--- src/rtl/udp_send.sv ---
// UDP transmit framer: prepends the 8-byte UDP header to an application
// payload stream and forwards the datagram byte-wise toward the IP layer.
module udp_send #(
  parameter int MAX_PAYLOAD = 1472
) (
  input  logic        clk,
  input  logic        reset,
  input  logic        hdr_valid_in,
  output logic        hdr_ready_out,
  input  logic [15:0] src_port_in,
  input  logic [15:0] dest_port_in,
  input  logic [15:0] payload_len_in,
  input  logic [7:0]  udpdata_tdata_in,
  input  logic        udpdata_tvalid_in,
  input  logic        udpdata_tlast_in,
  output logic        udpdata_tready_out,
  output logic [7:0]  udp_axis_tdata_out,
  output logic        udp_axis_tvalid_out,
  output logic        udp_axis_tlast_out,
  input  logic        udp_axis_tready_in,
  output logic        len_err_out,
  output logic        busy_out
);

  typedef enum logic [1:0] {
    IDLE,
    HDR,
    PAYLOAD,
    DRAIN
  } state_t;

  state_t      state;
  logic [15:0] src_port;
  logic [15:0] dest_port;
  logic [15:0] payload_len;
  logic [15:0] remaining;
  logic [15:0] udp_len;
  logic [2:0]  hdr_idx;
  logic        last_loaded;
  logic        drain_seen;

  logic hdr_accept;
  logic len_bad;
  logic out_fire;
  logic in_fire;
  logic drain_end;

  assign udp_len   = payload_len + 16'd8;
  assign len_bad   = (payload_len_in == 16'd0) ||
                     (int'(payload_len_in) > MAX_PAYLOAD);
  assign hdr_accept = hdr_valid_in && (state == IDLE);
  assign out_fire  = udp_axis_tvalid_out && udp_axis_tready_in;
  assign in_fire   = udpdata_tvalid_in && udpdata_tready_out;
  assign drain_end = drain_seen || (in_fire && udpdata_tlast_in);

  assign hdr_ready_out = (state == IDLE);
  assign busy_out      = (state != IDLE);

  // last_loaded stops intake once the final byte sits in the output register
  always_comb begin
    udpdata_tready_out = 1'b0;
    unique case (state)
      PAYLOAD:
        udpdata_tready_out = (!udp_axis_tvalid_out || udp_axis_tready_in)
                             && !last_loaded;
      DRAIN:   udpdata_tready_out = !drain_seen;
      default: udpdata_tready_out = 1'b0;
    endcase
  end

  function automatic logic [7:0] hdr_byte(input logic [2:0] idx);
    logic [7:0] b;
    unique case (idx)
      3'd0:    b = src_port[15:8];
      3'd1:    b = src_port[7:0];
      3'd2:    b = dest_port[15:8];
      3'd3:    b = dest_port[7:0];
      3'd4:    b = udp_len[15:8];
      3'd5:    b = udp_len[7:0];
      default: b = 8'h00;
    endcase
    return b;
  endfunction

  always_ff @(posedge clk or posedge reset) begin
    if (reset) begin
      state               <= IDLE;
      src_port            <= '0;
      dest_port           <= '0;
      payload_len         <= '0;
      remaining           <= '0;
      hdr_idx             <= '0;
      last_loaded         <= 1'b0;
      drain_seen          <= 1'b0;
      udp_axis_tdata_out  <= '0;
      udp_axis_tvalid_out <= 1'b0;
      udp_axis_tlast_out  <= 1'b0;
      len_err_out         <= 1'b0;
    end else begin
      len_err_out <= 1'b0;
      unique case (state)
        IDLE: begin
          if (hdr_accept) begin
            if (len_bad) begin
              len_err_out <= 1'b1;
            end else begin
              src_port            <= src_port_in;
              dest_port           <= dest_port_in;
              payload_len         <= payload_len_in;
              remaining           <= payload_len_in;
              hdr_idx             <= 3'd0;
              udp_axis_tdata_out  <= src_port_in[15:8];
              udp_axis_tvalid_out <= 1'b1;
              udp_axis_tlast_out  <= 1'b0;
              state               <= HDR;
            end
          end
        end
        HDR: begin
          if (out_fire) begin
            if (hdr_idx == 3'd7) begin
              udp_axis_tvalid_out <= 1'b0;
              state               <= PAYLOAD;
            end else begin
              hdr_idx            <= hdr_idx + 3'd1;
              udp_axis_tdata_out <= hdr_byte(hdr_idx + 3'd1);
            end
          end
        end
        PAYLOAD: begin
          if (in_fire) begin
            udp_axis_tdata_out  <= udpdata_tdata_in;
            udp_axis_tvalid_out <= 1'b1;
            remaining           <= remaining - 16'd1;
            if (remaining == 16'd1) begin
              udp_axis_tlast_out <= 1'b1;
              if (udpdata_tlast_in) begin
                last_loaded <= 1'b1;
              end else begin
                len_err_out <= 1'b1;
                state       <= DRAIN;
              end
            end else if (udpdata_tlast_in) begin
              udp_axis_tlast_out <= 1'b1;
              last_loaded        <= 1'b1;
              len_err_out        <= 1'b1;
            end else begin
              udp_axis_tlast_out <= 1'b0;
            end
          end else if (out_fire) begin
            udp_axis_tvalid_out <= 1'b0;
            udp_axis_tlast_out  <= 1'b0;
            if (last_loaded) begin
              last_loaded <= 1'b0;
              state       <= IDLE;
            end
          end
        end
        DRAIN: begin
          if (out_fire) begin
            udp_axis_tvalid_out <= 1'b0;
            udp_axis_tlast_out  <= 1'b0;
          end
          // leave only once the input tail is gone and the last byte is out
          if (drain_end && (!udp_axis_tvalid_out || out_fire)) begin
            drain_seen <= 1'b0;
            state      <= IDLE;
          end else if (in_fire && udpdata_tlast_in) begin
            drain_seen <= 1'b1;
          end
        end
        default: state <= IDLE;
      endcase
    end
  end

endmodule

--- config.mk ---
export PLATFORM = asap7
export DESIGN_NAME = udp_send
export DESIGN_NICKNAME = d
export VERILOG_FILES = /design/src/rtl/udp_send.sv
export SDC_FILE = /design/constraint.sdc
export NUM_CORES = 1
export LEC_CHECK = 0
export ABC_AREA = 1
export BUFFER_PORTS_ARGS = -buffer_cell BUFx2_ASAP7_75t_R
export CORE_ASPECT_RATIO = 1.1
export CORE_UTILIZATION = 50
export CORNER = WC
export DETAILED_ROUTE_END_ITERATION = 10
export PLACE_DENSITY = 0.7
export SYNTH_ARGS = -nofsm -noshare
export SYNTH_HDL_FRONTEND = slang
export SYNTH_SLANG_ARGS = --single-unit
--- constraint.sdc ---
# times in ps, capacitances in fF
create_clock -name clk -period 600 [get_ports clk]
set_input_delay 120 -clock clk [delete_from_list [all_inputs] [get_ports clk]]
set_output_delay 120 -clock clk [all_outputs]
set_load 3 [all_outputs]
==> summary.txt <==
Cells and area
  • N_diodes: 0
  • Reg area: between 30 and 40 um^2
  • Final Util: around 58%
  • Fill cells: about 920
  • Area grow syn2layout: 14.0%
  • # nets final: about 900
  • Multi-input gate area: approximately 45 um^2
  • Layout cell share with drive strength beyond 1: between 20% and 30%

Power
  • Total power: 642 uW
  • PwrDens: approximately 6700 nW/um^2
  • Static leakage: 0.906 uW
  • Peak VDD IR: between 0.002 and 0.0025 V

Detailed routing
  • Via-to-Cell Ratio: 6.35
  • Routed WL: 1660 um
  • Total iterations of the first detailed-routing run: 4
  • Via count: 5820
  • Iteration-0 DRC Markers: 98
  • DRC: 0
  • Antenna-violating nets left: 0
  • Drt wl/cell: 1.81 um

Setup path
  • Setup slack, reg-to-reg: roughly 70 ps
  • CP startpoint kind: register
  • WP data arrival: about 600 ps
  • Crit. End Element: register
  • Critical Path RT: roughly 660 ps
  • WS Path Type: register to register
  • Worst Path Max Fanout: 15

Floorplanning
  • Die Y: approximately 16 um
  • Num rows: 50
  • Initial Util: 50.4%
  • Io pins: 76
  • Die area: approximately 220 um^2
  • Die X-Extent: 14.3 um
  • CORE AREA: 166 um^2

Clock tree
  • Clock root buffer master: BUFx4
  • CTS tree: built
  • Hold Buf Count CTS: 0
  • Clock transition at path regs: 39 ps
  • CTS sink count: between 80 and 90
  • Cts repair resizes: 0
  • H-Tree Depth: 3
  • Clock Latency Late Sink: between 90 and 100 ps
  • CTS buffer count: 9
  • Post-CTS setup buffer count: 0
  • Max Root-Sink Buffers: 2

Timing
  • Final setup viols: 0
  • Fin. Hold Viols: 0
  • Fin crit share: about nine tenths
  • Worst Clk Skew: slightly above 7 ps
  • Fmax: around 1.9 GHz
  • Setup TNS: 0 ps
  • Fin. max-slew vios: 0
  • Worst slew pin tran: approximately 240 ps
  • Max_slew headroom: 24.8%
  • Unrepaired setup endpoints after global routing: no
  • Tmin final: 530 ps

Synth
  • Simple-gate share of the synthesized area: between 30% and 40%
  • Mapped Area: between 80 and 90 um^2
  • Mapped Avg Cell Area: ~0.13 um^2
  • Top-count cell post-synth: INVx1
  • Sequential area share after synthesis: roughly 37%
  • Yosys top cell area share: about 37%
  • Synth Flop Type: DFFASRHQNx1
  • Yosys warning count: 1
  • Largest family of logic cells by synthesized area: simple AND/OR/NAND/NOR gates
  • Most area-hungry cell type in the Yosys netlist: DFFASRHQNx1
  • Complex-gate fraction of the synthesized area: a little over a fifth
  • Synth async-reset ratio: 100%
  • Mapped Cells: 660
  • Synth area leaders: DFFASRHQNx1 37%, NAND2x1 11%, OAI21x1 10%
  • Distinct cells, synth: 34
  • Post-synth top cells: 121 x INVx1, 103 x NAND2x1, 82 x DFFASRHQNx1, 74 x OAI21x1, 72 x NOR2x1
  • Adder-Cell Fraction of Synth Area: 0%
  • #FFs+latches synth: 82
  • Post-synthesis xor/xnor area fraction: between 1 and 1.5%

GRT
  • Vias in the first global route: approximately 5500
  • Overall routing resource usage: around a tenth
  • Largest net degree at the start of global routing: roughly 50
  • First-pass GRT wire length: 2700 um
  • Total grt overflow: 0

Run status
  • Outcome: complete, no violations

Place
  • Port-buffer cells: 75
  • Placer Congestion: between 0.5 and 0.6
  • Post-DP HPWL: between 1000 and 1500 um

Hold path
  • Worst Hold Class: input port to register

Flow run
  • Max cap viols: 0
flip-flops by register name, summed over array words and instances, names as in the netlist, 2 cells and up:
name                count
dest_port              16
hdr_idx                 3
payload_len            16
remaining              16
src_port               16
state                   2
udp_axis_tdata_out      8
layer usage:
layer  GRT usage (%)  wire length [um]  vias up
M1                 -                 -     2285
M2              20.4               626     3220
M3              20.1               873      261
M4              1.92               102       54
M5              3.01                55        0
M6                 0                 0        0
M7                 0                 0        -
cells by family after synthesis:
| family | count (synthesis) |
|---|---|
| AO/OA/AOI/OAI | 163 |
| XOR/XNOR | 7 |
| buffers and inverters | 147 |
| flip-flops | 82 |
| other | 1 |
| AND/OR/NAND/NOR | 260 |
critical path, stage by stage, from the launching register on:
cell and delay (ps):
DFFASRHQNx1 128, INVx1 55, NAND2x2 31, NOR2x2 47, OAI22x1 33, OR2x2 49, NAND3x2 87, NOR2x1 44
AOI21x1 23
final cells by class:
cell class                 instances  area share [%]
clock buffer                      13            1.40
sequential                        82            32.5
clock inverter                     2           0.153
multi-input combinational        430            46.8
timing repair buffer              83            6.57
tap                              100            3.05
inverter                         124            5.76
tie                               82            3.75
through the flow:
step	instances	hold WS [ps]	cell area, um^2	setup WS (ps)
floorplan	741	80.2	87.4	101
global placement	901	83.8	94.1	81.5
detailed placement	901	84.0	94.1	73.4
CTS	916	43.8	95.6	71.2
global route	916	38.5	95.6	48.8
finish	916	46.0	95.6	70.0
final timing paths:
check,startpoint,to,cells after the start
max,hdr_idx[1],udp_axis_tdata_out[7],8
min,dest_port_in[15],dest_port[15],3
max reg2reg,hdr_idx[1],udp_axis_tdata_out[7],8
min reg2reg,remaining[13],remaining[13],1
max in group asynchronous,reset,dest_port[8],3
min in group asynchronous,reset,remaining[13],2
power by group:
group	internal (uW)	switching (uW)	leakage [uW]
combinational	147	224	0.702
sequential	162	34.4	0.180
clock	31.4	41.9	0.0240
total	341	301	0.906
cells in the final DEF, fill, tap and decap left out:
cell,count
BUFx4,9
BUFx6f,3
AND2x2,27
NOR3x1,7
AND3x1,12
XNOR2x2,1
DFFASRHQNx1,82
XOR2x2,6
AO22x1,11
OAI21x1,74
AO21x1,26
BUFx2,82
OR4x1,2
NOR2x2,2
NAND3x2,1
NAND2x2,9
AO21x2,8
AOI211x1,1
INVx2,2
OR3x1,5
OAI22x1,4
OA21x2,12
NOR2x1,72
INVx3,4
INVx1,120
NAND2x1,103
BUFx3,1
BUFx10,1
AOI21x1,25
AND4x1,3
AOI22x1,2
OR2x2,2
NAND3x1,14
TIEHIx1,82
AND2x4,1
Power figures use the tool's default switching activity.
